==> src/rtl/mips_multicycle_ctrl_pkg.sv <==
// Shared encodings for the multicycle MIPS main controller: FSM states,
// opcode/funct values, ALU operation codes and datapath mux selects.
package mips_multicycle_ctrl_pkg;

    typedef enum logic [3:0] {
        S_IDLE,
        S_FETCH,
        S_DECODE,
        S_EXEC,
        S_RWB,
        S_MEMADR,
        S_MEMRD,
        S_MEMWB,
        S_MEMWR,
        S_BRANCH,
        S_ADDIEX,
        S_ADDIWB,
        S_JUMP,
        S_EXC
    } state_t;

    // Which kind of ALU request the current state makes
    typedef enum logic [2:0] {
        CLS_NONE,
        CLS_PC_ADD,
        CLS_RTYPE,
        CLS_REG_ADD,
        CLS_REG_SUB
    } alu_class_t;

    // How an R-type funct is handled in EXEC
    typedef enum logic [1:0] {
        FK_ALU,
        FK_HILO,
        FK_ILLEGAL
    } funct_kind_t;

    localparam logic [5:0] OP_RTYPE = 6'h00;
    localparam logic [5:0] OP_J     = 6'h02;
    localparam logic [5:0] OP_BEQ   = 6'h04;
    localparam logic [5:0] OP_ADDI  = 6'h08;
    localparam logic [5:0] OP_LW    = 6'h23;
    localparam logic [5:0] OP_SW    = 6'h2B;

    localparam logic [5:0] FN_SLL  = 6'h00;
    localparam logic [5:0] FN_SRL  = 6'h02;
    localparam logic [5:0] FN_MFHI = 6'h10;
    localparam logic [5:0] FN_MFLO = 6'h12;
    localparam logic [5:0] FN_MULT = 6'h18;
    localparam logic [5:0] FN_DIV  = 6'h1A;
    localparam logic [5:0] FN_ADD  = 6'h20;
    localparam logic [5:0] FN_SUB  = 6'h22;
    localparam logic [5:0] FN_AND  = 6'h24;
    localparam logic [5:0] FN_OR   = 6'h25;
    localparam logic [5:0] FN_NOR  = 6'h27;
    localparam logic [5:0] FN_SLT  = 6'h2A;

    localparam logic [3:0] ALU_ADD  = 4'd0;
    localparam logic [3:0] ALU_SUB  = 4'd1;
    localparam logic [3:0] ALU_AND  = 4'd2;
    localparam logic [3:0] ALU_OR   = 4'd3;
    localparam logic [3:0] ALU_NOR  = 4'd4;
    localparam logic [3:0] ALU_SLT  = 4'd5;
    localparam logic [3:0] ALU_SLL  = 4'd6;
    localparam logic [3:0] ALU_SRL  = 4'd7;
    localparam logic [3:0] ALU_MULT = 4'd8;
    localparam logic [3:0] ALU_DIV  = 4'd9;

    localparam logic [1:0] SRCA_PC    = 2'd0;
    localparam logic [1:0] SRCA_REGA  = 2'd1;
    localparam logic [1:0] SRCA_SHAMT = 2'd2;

    localparam logic [1:0] SRCB_REGB    = 2'd0;
    localparam logic [1:0] SRCB_FOUR    = 2'd1;
    localparam logic [1:0] SRCB_IMM     = 2'd2;
    localparam logic [1:0] SRCB_IMM_SH2 = 2'd3;

    localparam logic [1:0] PCSRC_ALU    = 2'd0;
    localparam logic [1:0] PCSRC_ALUOUT = 2'd1;
    localparam logic [1:0] PCSRC_JUMP   = 2'd2;

    localparam logic [1:0] M2R_ALUOUT = 2'd0;
    localparam logic [1:0] M2R_MDR    = 2'd1;
    localparam logic [1:0] M2R_HI     = 2'd2;
    localparam logic [1:0] M2R_LO     = 2'd3;

    // Only signed add/subtract raise an overflow exception
    function automatic logic isOverflowChecked(input logic [5:0] funct);
        return (funct == FN_ADD) || (funct == FN_SUB);
    endfunction

    // MULT/DIV land in HI/LO, so they never write the register file
    function automatic logic isHiLoProducer(input logic [5:0] funct);
        return (funct == FN_MULT) || (funct == FN_DIV);
    endfunction

endpackage

==> src/rtl/mips_multicycle_ctrl_if.sv <==
// Bundle of the controller's instruction, memory and ALU handshake signals
// plus every datapath select it drives.
interface mips_multicycle_ctrl_if;

    logic [5:0] opcode;
    logic [5:0] funct;
    logic       mem_ready;
    logic       alu_done;
    logic       alu_zero;
    logic       alu_overflow;

    logic       alu_en;
    logic [3:0] alu_control;
    logic [1:0] alu_src_a;
    logic [1:0] alu_src_b;
    logic       pc_en;
    logic [1:0] pc_src;
    logic       iord;
    logic       mem_read;
    logic       mem_write;
    logic       ir_write;
    logic       reg_write;
    logic       reg_dst;
    logic [1:0] mem_to_reg;
    logic       exception;

    modport master (
        input  opcode, funct, mem_ready, alu_done, alu_zero, alu_overflow,
        output alu_en, alu_control, alu_src_a, alu_src_b, pc_en, pc_src,
               iord, mem_read, mem_write, ir_write, reg_write, reg_dst,
               mem_to_reg, exception
    );

    modport slave (
        output opcode, funct, mem_ready, alu_done, alu_zero, alu_overflow,
        input  alu_en, alu_control, alu_src_a, alu_src_b, pc_en, pc_src,
               iord, mem_read, mem_write, ir_write, reg_write, reg_dst,
               mem_to_reg, exception
    );

endinterface

==> src/rtl/mips_multicycle_ctrl_alu_decoder.sv <==
// Combinational ALU decoder: turns the requesting state's class and the
// funct field into the ALU op code and operand-A select.
module mips_multicycle_ctrl_alu_decoder
    import mips_multicycle_ctrl_pkg::*;
(
    input  alu_class_t  i_aluClass,
    input  logic [5:0]  i_funct,
    output logic [3:0]  o_aluControl,
    output logic [1:0]  o_aluSrcA,
    output funct_kind_t o_functKind
);

    logic [3:0] w_rtypeOp;
    logic [1:0] w_rtypeSrcA;

    // Classify the funct field and pick its ALU op; shifts take shamt as operand A
    always_comb begin
        w_rtypeOp   = ALU_ADD;
        w_rtypeSrcA = SRCA_REGA;
        o_functKind = FK_ALU;
        case (i_funct)
            FN_ADD:  w_rtypeOp = ALU_ADD;
            FN_SUB:  w_rtypeOp = ALU_SUB;
            FN_AND:  w_rtypeOp = ALU_AND;
            FN_OR:   w_rtypeOp = ALU_OR;
            FN_NOR:  w_rtypeOp = ALU_NOR;
            FN_SLT:  w_rtypeOp = ALU_SLT;
            FN_SLL: begin
                w_rtypeOp   = ALU_SLL;
                w_rtypeSrcA = SRCA_SHAMT;
            end
            FN_SRL: begin
                w_rtypeOp   = ALU_SRL;
                w_rtypeSrcA = SRCA_SHAMT;
            end
            FN_MULT: w_rtypeOp = ALU_MULT;
            FN_DIV:  w_rtypeOp = ALU_DIV;
            FN_MFHI, FN_MFLO: o_functKind = FK_HILO;
            default: o_functKind = FK_ILLEGAL;
        endcase
    end

    // Select the op for the requesting state: fixed adds/subtracts or the funct decode
    always_comb begin
        o_aluControl = ALU_ADD;
        o_aluSrcA    = SRCA_PC;
        case (i_aluClass)
            CLS_PC_ADD: begin
                o_aluControl = ALU_ADD;
                o_aluSrcA    = SRCA_PC;
            end
            CLS_RTYPE: begin
                o_aluControl = w_rtypeOp;
                o_aluSrcA    = w_rtypeSrcA;
            end
            CLS_REG_ADD: begin
                o_aluControl = ALU_ADD;
                o_aluSrcA    = SRCA_REGA;
            end
            CLS_REG_SUB: begin
                o_aluControl = ALU_SUB;
                o_aluSrcA    = SRCA_REGA;
            end
            default: begin
                o_aluControl = ALU_ADD;
                o_aluSrcA    = SRCA_PC;
            end
        endcase
    end

endmodule

==> src/rtl/mips_multicycle_ctrl.sv <==
// Multicycle MIPS main controller. Sequences each instruction through
// fetch/decode/execute/memory/writeback and drives the ALU request handshake
// (alu_en held until alu_done) plus all PC, IR, memory and register selects.
module mips_multicycle_ctrl
    import mips_multicycle_ctrl_pkg::*;
(
    input logic                    clk,
    input logic                    rst,
    mips_multicycle_ctrl_if.master bus
);

    state_t      r_state;
    state_t      w_nextState;
    alu_class_t  w_aluClass;
    logic [3:0]  w_aluControl;
    logic [1:0]  w_aluSrcA;
    funct_kind_t w_functKind;

    mips_multicycle_ctrl_alu_decoder u_aluDecoder (
        .i_aluClass   (w_aluClass),
        .i_funct      (bus.funct),
        .o_aluControl (w_aluControl),
        .o_aluSrcA    (w_aluSrcA),
        .o_functKind  (w_functKind)
    );

    // State register; reset parks the controller in IDLE
    always_ff @(posedge clk) begin
        if (rst) begin
            r_state <= S_IDLE;
        end else begin
            r_state <= w_nextState;
        end
    end

    // Map each ALU-using state onto the kind of operation it requests
    always_comb begin
        w_aluClass = CLS_NONE;
        case (r_state)
            S_FETCH, S_DECODE:  w_aluClass = CLS_PC_ADD;
            S_EXEC:             w_aluClass = CLS_RTYPE;
            S_MEMADR, S_ADDIEX: w_aluClass = CLS_REG_ADD;
            S_BRANCH:           w_aluClass = CLS_REG_SUB;
            default:            w_aluClass = CLS_NONE;
        endcase
    end

    // Next-state logic; waiting states stay put until their handshake completes
    always_comb begin
        w_nextState = r_state;
        case (r_state)
            S_IDLE: w_nextState = S_FETCH;
            S_FETCH: begin
                if (bus.mem_ready && bus.alu_done) begin
                    w_nextState = S_DECODE;
                end
            end
            S_DECODE: begin
                if (bus.alu_done) begin
                    case (bus.opcode)
                        OP_RTYPE:     w_nextState = S_EXEC;
                        OP_LW, OP_SW: w_nextState = S_MEMADR;
                        OP_BEQ:       w_nextState = S_BRANCH;
                        OP_ADDI:      w_nextState = S_ADDIEX;
                        OP_J:         w_nextState = S_JUMP;
                        default:      w_nextState = S_EXC;
                    endcase
                end
            end
            S_EXEC: begin
                case (w_functKind)
                    FK_HILO:    w_nextState = S_RWB;
                    FK_ILLEGAL: w_nextState = S_EXC;
                    default: begin
                        if (bus.alu_done) begin
                            if (isOverflowChecked(bus.funct) && bus.alu_overflow) begin
                                w_nextState = S_EXC;
                            end else if (isHiLoProducer(bus.funct)) begin
                                w_nextState = S_FETCH;
                            end else begin
                                w_nextState = S_RWB;
                            end
                        end
                    end
                endcase
            end
            S_MEMADR: begin
                if (bus.alu_done) begin
                    w_nextState = (bus.opcode == OP_LW) ? S_MEMRD : S_MEMWR;
                end
            end
            S_MEMRD: begin
                if (bus.mem_ready) begin
                    w_nextState = S_MEMWB;
                end
            end
            S_MEMWR: begin
                if (bus.mem_ready) begin
                    w_nextState = S_FETCH;
                end
            end
            S_BRANCH: begin
                if (bus.alu_done) begin
                    w_nextState = S_FETCH;
                end
            end
            S_ADDIEX: begin
                if (bus.alu_done) begin
                    w_nextState = bus.alu_overflow ? S_EXC : S_ADDIWB;
                end
            end
            S_RWB, S_MEMWB, S_ADDIWB, S_JUMP, S_EXC: w_nextState = S_FETCH;
            default: w_nextState = S_IDLE;
        endcase
    end

    // Datapath controls per state; everything is held low while reset is asserted
    always_comb begin
        bus.alu_en      = 1'b0;
        bus.alu_control = ALU_ADD;
        bus.alu_src_a   = SRCA_PC;
        bus.alu_src_b   = SRCB_REGB;
        bus.pc_en       = 1'b0;
        bus.pc_src      = PCSRC_ALU;
        bus.iord        = 1'b0;
        bus.mem_read    = 1'b0;
        bus.mem_write   = 1'b0;
        bus.ir_write    = 1'b0;
        bus.reg_write   = 1'b0;
        bus.reg_dst     = 1'b0;
        bus.mem_to_reg  = M2R_ALUOUT;
        bus.exception   = 1'b0;
        if (!rst) begin
            case (r_state)
                S_FETCH: begin
                    bus.alu_en      = 1'b1;
                    bus.alu_control = w_aluControl;
                    bus.alu_src_a   = w_aluSrcA;
                    bus.alu_src_b   = SRCB_FOUR;
                    bus.mem_read    = 1'b1;
                    if (bus.mem_ready && bus.alu_done) begin
                        bus.ir_write = 1'b1;
                        bus.pc_en    = 1'b1;
                        bus.pc_src   = PCSRC_ALU;
                    end
                end
                S_DECODE: begin
                    bus.alu_en      = 1'b1;
                    bus.alu_control = w_aluControl;
                    bus.alu_src_a   = w_aluSrcA;
                    bus.alu_src_b   = SRCB_IMM_SH2;
                end
                S_EXEC: begin
                    if (w_functKind == FK_ALU) begin
                        bus.alu_en      = 1'b1;
                        bus.alu_control = w_aluControl;
                        bus.alu_src_a   = w_aluSrcA;
                        bus.alu_src_b   = SRCB_REGB;
                    end
                end
                S_RWB: begin
                    bus.reg_write = 1'b1;
                    bus.reg_dst   = 1'b1;
                    if (bus.funct == FN_MFHI) begin
                        bus.mem_to_reg = M2R_HI;
                    end else if (bus.funct == FN_MFLO) begin
                        bus.mem_to_reg = M2R_LO;
                    end
                end
                S_MEMADR, S_ADDIEX: begin
                    bus.alu_en      = 1'b1;
                    bus.alu_control = w_aluControl;
                    bus.alu_src_a   = w_aluSrcA;
                    bus.alu_src_b   = SRCB_IMM;
                end
                S_MEMRD: begin
                    bus.mem_read = 1'b1;
                    bus.iord     = 1'b1;
                end
                S_MEMWB: begin
                    bus.reg_write  = 1'b1;
                    bus.mem_to_reg = M2R_MDR;
                end
                S_MEMWR: begin
                    bus.mem_write = 1'b1;
                    bus.iord      = 1'b1;
                end
                S_BRANCH: begin
                    bus.alu_en      = 1'b1;
                    bus.alu_control = w_aluControl;
                    bus.alu_src_a   = w_aluSrcA;
                    bus.alu_src_b   = SRCB_REGB;
                    if (bus.alu_done) begin
                        bus.pc_en  = bus.alu_zero;
                        bus.pc_src = PCSRC_ALUOUT;
                    end
                end
                S_ADDIWB: begin
                    bus.reg_write = 1'b1;
                end
                S_JUMP: begin
                    bus.pc_en  = 1'b1;
                    bus.pc_src = PCSRC_JUMP;
                end
                S_EXC: begin
                    bus.exception = 1'b1;
                end
                default: begin
                    bus.alu_en = 1'b0;
                end
            endcase
        end
    end

endmodule

==> src/flat_wrapper.sv <==
// flat-port wrapper written by rule: the top's interface ports become plain ports
module mips_multicycle_ctrl_flat import mips_multicycle_ctrl_pkg::*;
  (clk, rst, bus_opcode, bus_funct, bus_mem_ready, bus_alu_done, bus_alu_zero, bus_alu_overflow, bus_alu_en, bus_alu_control, bus_alu_src_a, bus_alu_src_b, bus_pc_en, bus_pc_src, bus_iord, bus_mem_read, bus_mem_write, bus_ir_write, bus_reg_write, bus_reg_dst, bus_mem_to_reg, bus_exception);
  mips_multicycle_ctrl_if bus_i ();
  input logic clk;
  input logic rst;
  input wire logic [$bits(bus_i.opcode)-1:0] bus_opcode;
  input wire logic [$bits(bus_i.funct)-1:0] bus_funct;
  input wire logic [$bits(bus_i.mem_ready)-1:0] bus_mem_ready;
  input wire logic [$bits(bus_i.alu_done)-1:0] bus_alu_done;
  input wire logic [$bits(bus_i.alu_zero)-1:0] bus_alu_zero;
  input wire logic [$bits(bus_i.alu_overflow)-1:0] bus_alu_overflow;
  output wire logic [$bits(bus_i.alu_en)-1:0] bus_alu_en;
  output wire logic [$bits(bus_i.alu_control)-1:0] bus_alu_control;
  output wire logic [$bits(bus_i.alu_src_a)-1:0] bus_alu_src_a;
  output wire logic [$bits(bus_i.alu_src_b)-1:0] bus_alu_src_b;
  output wire logic [$bits(bus_i.pc_en)-1:0] bus_pc_en;
  output wire logic [$bits(bus_i.pc_src)-1:0] bus_pc_src;
  output wire logic [$bits(bus_i.iord)-1:0] bus_iord;
  output wire logic [$bits(bus_i.mem_read)-1:0] bus_mem_read;
  output wire logic [$bits(bus_i.mem_write)-1:0] bus_mem_write;
  output wire logic [$bits(bus_i.ir_write)-1:0] bus_ir_write;
  output wire logic [$bits(bus_i.reg_write)-1:0] bus_reg_write;
  output wire logic [$bits(bus_i.reg_dst)-1:0] bus_reg_dst;
  output wire logic [$bits(bus_i.mem_to_reg)-1:0] bus_mem_to_reg;
  output wire logic [$bits(bus_i.exception)-1:0] bus_exception;
  assign bus_i.opcode = bus_opcode;
  assign bus_i.funct = bus_funct;
  assign bus_i.mem_ready = bus_mem_ready;
  assign bus_i.alu_done = bus_alu_done;
  assign bus_i.alu_zero = bus_alu_zero;
  assign bus_i.alu_overflow = bus_alu_overflow;
  assign bus_alu_en = bus_i.alu_en;
  assign bus_alu_control = bus_i.alu_control;
  assign bus_alu_src_a = bus_i.alu_src_a;
  assign bus_alu_src_b = bus_i.alu_src_b;
  assign bus_pc_en = bus_i.pc_en;
  assign bus_pc_src = bus_i.pc_src;
  assign bus_iord = bus_i.iord;
  assign bus_mem_read = bus_i.mem_read;
  assign bus_mem_write = bus_i.mem_write;
  assign bus_ir_write = bus_i.ir_write;
  assign bus_reg_write = bus_i.reg_write;
  assign bus_reg_dst = bus_i.reg_dst;
  assign bus_mem_to_reg = bus_i.mem_to_reg;
  assign bus_exception = bus_i.exception;
  mips_multicycle_ctrl u_core (.clk(clk), .rst(rst), .bus(bus_i));
endmodule
==> config.mk <==
export PLATFORM = ihp-sg13g2
export DESIGN_NAME = mips_multicycle_ctrl_flat
export DESIGN_NICKNAME = d
export VERILOG_FILES = /design/src/rtl/mips_multicycle_ctrl_pkg.sv /design/src/rtl/mips_multicycle_ctrl_if.sv /design/src/rtl/mips_multicycle_ctrl_alu_decoder.sv /design/src/rtl/mips_multicycle_ctrl.sv /design/src/flat_wrapper.sv
export SDC_FILE = /design/constraint.sdc
export NUM_CORES = 1
export LEC_CHECK = 0
export BUFFER_PORTS_ARGS = -buffer_cell sg13g2_buf_2
export CAP_MARGIN = 10
export CORE_AREA = 24 24 87 90
export CTS_BUF_LIST = sg13g2_buf_2
export DETAILED_ROUTE_END_ITERATION = 12
export DIE_AREA = 0 0 111 114
export GPL_TIMING_DRIVEN = 0
export PLACE_DENSITY = 0.73
export REMOVE_ABC_BUFFERS = 1
export SLEW_MARGIN = 30
export SYNTH_ARGS = -nofsm -noshare
export SYNTH_HDL_FRONTEND = slang
export SYNTH_HIERARCHICAL = 1
export SYNTH_SLANG_ARGS = --single-unit
==> constraint.sdc <==
create_clock -name clk -period 1.41 [get_ports clk]
set_input_delay 0.141 -clock clk [delete_from_list [all_inputs] [get_ports clk]]
set_output_delay 0.141 -clock clk [all_outputs]
set_load 0.005 [all_outputs]
# Word-level counts from Yosys, hierarchy flattened
# Index checks and enable logic that the tools add are counted.
dict set report classes {
  n_eq_ne 42
  muxes 57
  n_reduce_logical 21
}
# cell n
set ops {}
lappend ops {{$pmux W4 S9} 2}
lappend ops {{$eq A6 B6 Y1 const B} 8}
lappend ops {{$mux W4} 12}
lappend ops {{$eq A4 B4 Y1 const B} 6}
lappend ops {{$eq A6 B5 Y1 const B} 4}
lappend ops {{$pmux W4 S2} 3}
lappend ops {{$mux W1} 20}
lappend ops {{$pmux W2 S2} 5}
lappend ops {{$pmux W4 S5} 1}
lappend ops {{$eq A4 B3 Y1 const B} 4}
lappend ops {{$mux W2} 8}
lappend ops {{$reduce_or A2 Y1} 8}
lappend ops {{$eq A6 B2 Y1 const B} 2}
lappend ops {{$logic_not A6 Y1} 2}
lappend ops {{$ne A2 B2 Y1 const B} 6}
lappend ops {{$pmux W3 S4} 1}
lappend ops {{$reduce_or A10 Y1} 1}
lappend ops {{$eq A4 B2 Y1 const B} 2}
lappend ops {{$reduce_and A8 Y1} 1}
lappend ops {{$eq A3 B2 Y1 const B} 2}
lappend ops {{$eq A6 B3 Y1 const B} 1}
lappend ops {{$eq A6 B4 Y1 const B} 1}
lappend ops {{$mux W3} 2}
lappend ops {{$pmux W2 S3} 1}
lappend ops {{other kinds (15)} 17}
dict set report totals {
  register_bits 4
  input_bits 18
  output_inout_bits 21
  wordCells 121
}

# Longest topological paths before layout
# Gate-level depths: netlist of the first run.
dict set report logic_depth {
  depth_word 9
  mapped_depth 10
  ltp_nobuf 10
}

# Cells and area by module
# Netlist of the first run, hierarchy kept.
# module n_inst cells_per_inst area_each_um2 seq_area_each_um2
set modules_own_cells {}
lappend modules_own_cells {mips_multicycle_ctrl 1 134 1469.6 196.0}
lappend modules_own_cells {mips_multicycle_ctrl_alu_decoder 1 40 370.1 0.0}

# Least setup slack after synthesis of the first run
# No wires, ideal clock.
dict set report synth_path {
  kind {input -> register}
  from {input port bus_funct[1]}
  to {register u_core.r_state[0]}
  setup_time_ps 139
  t_arrival_ps 1147
  t_required_ps 1271
  path_slack_ps 125
  path_stages 9
  n_path_buf 0
  path_cell_list {mux2_1 > nor3_1 > a21o_1 > a22oi_1 > xnor2_1 > a21oi_2 > o21ai_1 > nor2_1 > a221oi_1}
}
dict set report synth_via {
  elab_cells_between_ends 27
  classes_between {eq/ne: 14; mux: 6; reduce/logical: 7}
}
# element line_no
set synth_rtl {}
lappend synth_rtl {{start, declared} flat_wrapper.sv:8} ;# input wire logic [$bits(bus_i.funct)-1:0] bus_funct;
lappend synth_rtl {{$eq A6 B2 Y1, or another cell as far along} mips_multicycle_ctrl_alu_decoder.sv:21} ;# case (i_funct)
lappend synth_rtl {{$reduce_or A10 Y1 (no line) / $reduce_or A2 Y1 (equally long branches)} n/a}
lappend synth_rtl {{$pmux W2 S2 *} mips_multicycle_ctrl_alu_decoder.sv:21}
lappend synth_rtl {{net u_core.w_functKind[1]} mips_multicycle_ctrl.sv:17} ;# funct_kind_t w_functKind;
lappend synth_rtl {{$eq A2 B2 Y1 / $eq A2 B1 Y1 (equally long branches)} mips_multicycle_ctrl.sv:71} ;# case (w_functKind)
lappend synth_rtl {{$pmux W4 S2 / $ne A4 B2 Y1 (equally long branches)} n/a}
lappend synth_rtl {{$pmux W4 S9 / $reduce_and A8 Y1 (equally long branches)} n/a}
lappend synth_rtl {{end signal, assigned} mips_multicycle_ctrl.sv:32} ;# r_state <= w_nextState;
lappend synth_rtl {{end, declared} mips_multicycle_ctrl.sv:12} ;# state_t r_state;
# Mark *: on every way through the listed nets, which the timed path passes. The rest lies on a longest branch. The select of a mux whose other input is x is not followed.
# A chain may end at the register's enable or synchronous reset.

# Worst setup path after layout of the first run
dict set report layout_path {
  from {register u_core.r_state[0]}
  to {output port bus_alu_src_a[0]}
}
dict set report layout_via {
  elab_chain_cells 9
  elab_cells_between_ends 18
  classes_between {eq/ne: 9; mux: 5; reduce/logical: 4}
}
# element line_no
set layout_rtl {}
lappend layout_rtl {{$eq A4 B4 Y1, or another cell as far along} mips_multicycle_ctrl.sv:39} ;# case (r_state)
lappend layout_rtl {{$reduce_or A2 Y1} mips_multicycle_ctrl.sv:39}
lappend layout_rtl {{$pmux W3 S4 *} mips_multicycle_ctrl.sv:39}
lappend layout_rtl {{net u_core.w_aluClass[1]} mips_multicycle_ctrl.sv:14} ;# alu_class_t w_aluClass;
lappend layout_rtl {{$eq A3 B3 Y1 / $eq A3 B2 Y1 (equally long branches)} mips_multicycle_ctrl_alu_decoder.sv:47} ;# case (i_aluClass)
lappend layout_rtl {{$reduce_or A2 Y1 (no line)} n/a}
lappend layout_rtl {{$pmux W2 S2 *} mips_multicycle_ctrl_alu_decoder.sv:47}
lappend layout_rtl {{net u_core.w_aluSrcA[0]} mips_multicycle_ctrl.sv:16} ;# logic [1:0] w_aluSrcA;
lappend layout_rtl {{$mux W2} mips_multicycle_ctrl.sv:154} ;# if (w_functKind == FK_ALU) begin
lappend layout_rtl {{$pmux W2 S2 *} mips_multicycle_ctrl.sv:134} ;# case (r_state)
lappend layout_rtl {{$mux W2 *} mips_multicycle_ctrl.sv:133} ;# if (!rst) begin
lappend layout_rtl {{end, declared} flat_wrapper.sv:15} ;# output wire logic [$bits(bus_i.alu_src_a)-1:0] bus_alu_src_a;
# Mark *: on every way through the listed nets, which the timed path passes. The rest lies on a longest branch.

==> results of run 1 <==
cell families after synthesis:
logic type	after synthesis
other cells	1
simple gates	109
mux	1
compound gates	37
xor+xnor	3
flops	4
buf+inv	19
cells in the mapped netlist, types with 2 or more instances:
| cell type | n |
|---|---|
| nand2_1 | 15 |
| nor3_1 | 15 |
| nand2b_1 | 5 |
| nor2_1 | 22 |
| buf_1 | 3 |
| nor2_2 | 2 |
| or2_2 | 2 |
| nand4_1 | 4 |
| nor3_2 | 2 |
| xor2_1 | 2 |
| a21o_1 | 5 |
| and3_1 | 2 |
| nor2b_1 | 6 |
| and2_1 | 10 |
| nand3_1 | 5 |
| nor4_1 | 6 |
| a221oi_1 | 4 |
| a21oi_1 | 10 |
| nand2b_2 | 2 |
| nand3b_1 | 3 |
| inv_1 | 12 |
| or2_1 | 4 |
| o21ai_1 | 14 |
| dfrbpq_1 | 4 |
| a22oi_1 | 3 |
worst min-delay path: stages:
cell and delay, ps:
buf_2 60, nor3_1 40, o21ai_1 110, a221oi_1 70
per-stage QoR:
step                      instances  worst slack [ps]  instance area (um^2)
after detailed placement        220              -356                  2180
final                           236             -35.9                  2470
after CTS                       232              6.56                  2380
after global routing            236              -120                  2470
after global placement          208              -188                  2090
after floorplan                 170               124                  1750
power breakdown:
group,internal (mW),switching (mW)
sequential,0.224,0.0441
combinational,0.373,0.497
clock,0.0415,0.0291
per-layer routing:
layer,GRT usage,vias up,wire [um]
Metal5,0,-,6
Metal4,0.00926,2,405
Metal3,0.0975,69,2580
Metal2,0.150,673,2750
Metal1,-,731,-
repair_timing:
action                     4_1_cts  5_1_grt
setup endpoints to repair       12       12
gates resized for setup         22       13
pin swaps                        8       17
hold buffers                     0        0
setup buffers                   12        5
layout make-up:
type	count	area, um^2
Clock buffer	3	27.2
Fill cell	227	1330
Multi-Input combinational cell	150	1510
Tie cell	4	29.0
Inverter	12	72.6
Sequential cell	4	203
Timing Repair Buffer	63	630
how the worst max path moves through the flow:
stage          slack, ps  cells past startpoint                              to                            from
2_1_floorplan        120                      9  u_core/r_state[0]$_SDFFE_PP0P_                    bus_funct[1]
3_5_place_dp        -360                     11  u_core/r_state[0]$_SDFFE_PP0P_                    bus_funct[3]
3_3_place_gp        -190                     10  u_core/r_state[0]$_SDFFE_PP0P_                    bus_funct[3]
6_report             -40                      9                bus_alu_src_a[0]  u_core/r_state[0]$_SDFFE_PP0P_
4_1_cts                7                     10              bus_alu_control[1]  u_core/r_state[1]$_SDFFE_PP0P_
5_1_grt             -120                      9              bus_alu_control[1]  u_core/r_state[0]$_SDFFE_PP0P_
==> results.md, run 1 <==
- FF-to-FF End: u_core/r_state[0]$_SDFFE_PP0P_
- Die width: 111 um
- Total track usage: 0.0622
- Yosys cell types: 37
- DR vias/cell: 6.25
- Area grow syn2layout: 34.5%
- Routed WL: 5.75 mm
- Vias after detailed routing: 1475
- Tot Pwr: 1.21 mW
- Final setup viols: 2
- Top post-synthesis cells by area: dfrbpq_1 11%, nor2_1 8.7%, nor3_1 7.4%, o21ai_1 6.9%, nand2_1 5.9%
- Layout cell share with drive strength beyond 1: 0.309
- First-pass GRT wire length: 8.97 mm
- Syn. warnings: 5
- Worst-case hold slack: 331 ps
- LEAKAGE: 94.0 nW
- Vias in the first global route: 1499
- GP Congestion: 0.551
- Critical path class: flop to primary output
- Max_slew headroom: 0.891
- Synth Instances: 174
- CTS tree: built
- #FFs+latches synth: 4
- Fmax: 0.692 GHz
- Post-Syn Area per Cell: 10.6 um^2
- Post-synth top area share: 0.107
- Inserted Diodes: 0
- Hold wc startpoint: bus_alu_overflow
- Worst Path Required: 1270 ps
- Sum of buffers and inverters on the critical path: 4
- Max Slew Vio Count: 0
- Die area: 0.0127 mm^2
- Top reg by flops: u_core/r_state
- Die H: 114 um
- Fin. Hold Viols: 0
- Worst Hold End: u_core/r_state[1]$_SDFFE_PP0P_
- Cell Chain, Critical Path: buf_4 > or2_1 > o21ai_1 > nand2b_1 > buf_1 > buf_1 > o21ai_1 > and2_1 > buf_2
- ANT nets after route: 0
- Post-synthesis sequential area ratio: 0.107
- Clock buffer depth: 2
- Total CTS buffers: 3
- Top FF cell, synth: dfrbpq_1
- CP endpoint kind: primary output
- Unrepaired setup endpoints after global routing: yes
- Cell taking the most area after synthesis: dfrbpq_1
- Commonest non-fill, non-tap cell in the layout: buf_2
- PwrDens: 488 mW/mm^2
- Root Buffer: buf_2
- Slowest CP cell: dfrbpq_2
- Cell Area, Synth: 0.00184 mm^2
- Least-Margin Pin Slew: 272 ps
- Initial antenna violation count: 0
- Final Cycle Share: 1.03
- Main combinational cell family by area after synthesis: simple AND/OR/NAND/NOR gates
- I/O pins: 39
- DRC: 0
- Gr ovfl total: 0
- Setup ws final: -35.9 ps
- Max-fanout violation count: 0
- VDD IR-drop max: 4.20 mV
- Multiplexer share of the synthesized area: 0.00986
- Worst Hold Class: input pin to flop
- Final Critical Period: 1450 ps
- Biggest regs: u_core/r_state (4)
- Detailed placement HPWL: 4.32 mm
- Critical Path AT: 1300 ps
- Status: finished with violations
- Reg-to-reg slack, setup: 100 ps
- Drt first pass iters: 4
- Max_cap viols: 0
- Starting Density: 0.484
- Post-synthesis compound-gate area fraction: 0.210
- CP peak stage delay: 200 ps
- DR iter-0 viols: 166
- PortBufs: 38
- WL/cell: 24.4 um
- Max FO, Critical Path: 8
- Pin count of the biggest net entering global routing: 9
- Final Skew: 3.10 ps
- Largest register FFs: 4
- Core Util, Final: 0.651
- Worst-path clk slew: 30 ps
- Crit-path leading delay family: simple AND/OR/NAND/NOR gates
- Clock Sinks: 4
- Hold Path Depth: 4
- H-tree Lvls: 1
- Rows: 16
- Simple-gate share of the synthesized area: 0.548
- Nets: 256
- Core ar.: 0.00380 mm^2
- Failing checks: setup timing
- Taps Inserted: 0
- Crit Reg-Reg Startpoint: u_core/r_state[2]$_SDFFE_PP0P_
- Xor/xnor share of the synthesized area: 0.0237
- FF-to-FF path depth: 8
- Critical path startpoint category: flop
- Fin Setup TNS: -68.2 ps
- Most frequent cells in the layout: 42 x buf_2, 21 x nor2_1, 18 x buf_1, 14 x o21ai_1, 13 x nor3_1
- Worst-Skew Late Latency: 140 ps
Note: power is estimated with default switching activity, not from simulation.
==> inputs of run 2 (changes only) <==
- CTS_BUF_LIST: sg13g2_buf_2 -> sg13g2_buf_8
==> results.md, run 2 (same netlist as run 1, synthesis figures left out) <==
- Fmax: 0.700 GHz (was 0.692 GHz)
- Area grow syn2layout: 36.5% (was 34.5%)
- LEAKAGE: 94.4 nW (was 94.0 nW)
- Max FO, Critical Path: 8 (unchanged)
- Total track usage: 0.0605 (was 0.0622)
- Die H: 114 um (unchanged)
- Most frequent cells in the layout: 39 x buf_2, 21 x nor2_1, 15 x buf_1, 14 x o21ai_1 (was 42 x buf_2, 21 x nor2_1, 18 x buf_1, 14 x o21ai_1, 13 x nor3_1)
- GP Congestion: 0.551 (unchanged)
- Worst Path Required: 1380 ps (was 1270 ps)
- Metal2 GRT Util: 0.148 (was 0.150)
- Core ar.: 0.00380 mm^2 (unchanged)
- Die width: 111 um (unchanged)
- Setup ws final: -19.5 ps (was -35.9 ps)
- Worst Hold Class: input pin to flop (unchanged)
- Gr ovfl total: 0 (unchanged)
- Worst-Skew Late Latency: 120 ps (was 140 ps)
- Max Slew Vio Count: 0 (unchanged)
- FF-to-FF path depth: 8 (unchanged)
- Critical Path AT: 1400 ps (was 1300 ps)
- Inserted Diodes: 0 (unchanged)
- Final Cycle Share: 1.01 (was 1.03)
- CP startpoint: u_core/r_state[2]$_SDFFE_PP0P_ (was u_core/r_state[0]$_SDFFE_PP0P_)
- DRC: 0 (unchanged)
- Slowest CP cell: dfrbpq_1 (was dfrbpq_2)
- Unrepaired setup endpoints after global routing: yes (unchanged)
- Fin. Hold Viols: 0 (unchanged)
- Critical path class: flop to flop (was flop to primary output)
- Worst-path clk slew: 20 ps (was 30 ps)
- Final Skew: 1.22 ps (was 3.10 ps)
- First-pass GRT wire length: 8.69 mm (was 8.97 mm)
- Max_cap viols: 0 (unchanged)
- Total CTS buffers: 3 (unchanged)
- DR iter-0 viols: 183 (was 166)
- Core Util, Final: 0.660 (was 0.651)
- Vias after detailed routing: 1469 (was 1475)
- CP endpoint kind: flop (was primary output)
- Vias in the first global route: 1446 (was 1499)
- Grt Metal3 use: 0.0978 (was 0.0975)
- FF-to-FF End: u_core/r_state[0]$_SDFFE_PP0P_ (unchanged)
- CTS tree: built (unchanged)
- H-tree Lvls: 1 (unchanged)
- Largest register FFs: 4 (unchanged)
- VDD IR-drop max: 3.77 mV (was 4.20 mV)
- Most used routing layer: Metal2 (unchanged)
- Detailed placement HPWL: 4.32 mm (unchanged)
- Placed cells: 220 (unchanged)
- Non-Filler Instances: 233 (was 236)
- ANT nets after route: 0 (unchanged)
- CP endpoint: u_core/r_state[0]$_SDFFE_PP0P_ (was bus_alu_src_a[0])
- Tot Pwr: 1.32 mW (was 1.21 mW)
- Pre-CTS setup slack: -356 ps (unchanged)
- Cell Chain, Critical Path: buf_1 > nor2b_1 > a21o_1 > a22oi_1 > o21ai_1 > buf_2 > nor2_1 > a221oi_1 (was buf_4 > or2_1 > o21ai_1 > nand2b_1 > buf_1 > buf_1 > o21ai_1 > and2_1 > buf_2)
- Final Critical Period: 1430 ps (was 1450 ps)
- Hold_buf cts: 0 (unchanged)
- Layout cell share with drive strength beyond 1: 0.300 (was 0.309)
- Pin count of the biggest net entering global routing: 9 (unchanged)
- DR vias/cell: 6.30 (was 6.25)
- Drt first pass iters: 4 (unchanged)
- Initial antenna violation count: 0 (unchanged)
- Status: finished with violations (unchanged)
- Routed WL: 5.60 mm (was 5.75 mm)
- Clock Sinks: 4 (unchanged)
- Critical path startpoint category: flop (unchanged)
- Die area: 0.0127 mm^2 (unchanged)
- Reg-to-reg slack, setup: -20 ps (was 100 ps)
- CP peak stage delay: 270 ps (was 200 ps)
- Least-Margin Pin Slew: 280 ps (was 272 ps)
- Top reg by flops: u_core/r_state (unchanged)
- Taps Inserted: 0 (unchanged)
- Commonest non-fill, non-tap cell in the layout: buf_2 (unchanged)
- WL/cell: 24.0 um (was 24.4 um)
- Metal4 usage: 0.00347 (was 0.00926)
- Biggest regs: u_core/r_state (4) (unchanged)
- Starting Density: 0.484 (unchanged)
- Rows: 16 (unchanged)
- I/O pins: 39 (unchanged)
- Nets: 253 (was 256)
- PortBufs: 38 (unchanged)
- PwrDens: 524 mW/mm^2 (was 488 mW/mm^2)
- Max_slew headroom: 0.888 (was 0.891)
- Clock buffer depth: 2 (unchanged)
- Crit Reg-Reg Startpoint: u_core/r_state[2]$_SDFFE_PP0P_ (unchanged)
- Failing checks: setup timing (unchanged)
- Max-fanout violation count: 0 (unchanged)
- Final setup viols: 5 (was 2)
- Root Buffer: buf_8 (was buf_2)
-- run 2: cell types whose count changed in the layout (fill, tap and decap cells not counted), sizes merged --
cell / before / now
buf: 66 / 63
-- run 2: timing repair --
| action | CTS | global route |
|---|---|---|
| resized for setup | 18 | 12 |
| endpoints found under the setup margin | 11 | 12 |
| pin swaps | 8 | 7 |
| setup buffers | 9 | 4 |
-- run 2: area by class of cell --
| class | instances | area [um^2] |
|---|---|---|
| flip-flops and latches | 4 | 200 |
| tie cells | 4 | 29.0 |
| inverters | 12 | 72.6 |
| fillers | 219 | 1290 |
| multi-input cells | 150 | 1510 |
| repair buffers | 60 | 630 |
| clock buffers | 3 | 70.8 |
-- run 2: per-stage QoR --
| step | TNS (ps) | cell area, um^2 | hold slack [ps] |
|---|---|---|---|
| floorplan | 0 | 1750 | 197 |
| global route | -961 | 2510 | 373 |
| detailed placement | -2480 | 2180 | 402 |
| CTS | -4.65 | 2380 | 348 |
| global placement | -1110 | 2090 | 400 |
| finish | -65.9 | 2510 | 350 |
-- run 2: worst min path at each step --
stage / end / start / depth (start not counted) / slack, ps
final: u_core/r_state[1]$_SDFFE_PP0P_ / bus_alu_overflow / 4 / 350
after global routing: u_core/r_state[1]$_SDFFE_PP0P_ / bus_alu_overflow / 4 / 370
after CTS: u_core/r_state[2]$_SDFFE_PP0P_ / rst / 3 / 350
after detailed placement: u_core/r_state[1]$_SDFFE_PP0P_ / u_core/r_state[1]$_SDFFE_PP0P_ / 2 / 400
after global placement: u_core/r_state[2]$_SDFFE_PP0P_ / rst / 2 / 400
after floorplan: u_core/r_state[0]$_SDFFE_PP0P_ / rst / 1 / 200
-- run 2: metal layers --
layer   wire length [um]  share of wire
Metal3              2560           0.46
Metal4               320          0.057
Metal2              2720           0.48
Metal5                 0              0
-- run 2: worst max-delay path, delay by kind of cell (launching register included) --
family | cells | cell delay, ps
flip-flops | 1 | 270
buffers and inverters | 2 | 340
AO/OA/AOI/OAI | 4 | 440
AND/OR/NAND/NOR | 2 | 230
-- run 2: where the power goes --
group          switching [mW]  internal (mW)
logic                   0.482          0.363
clock network          0.0421          0.156
registers              0.0515          0.221
total                   0.575          0.740
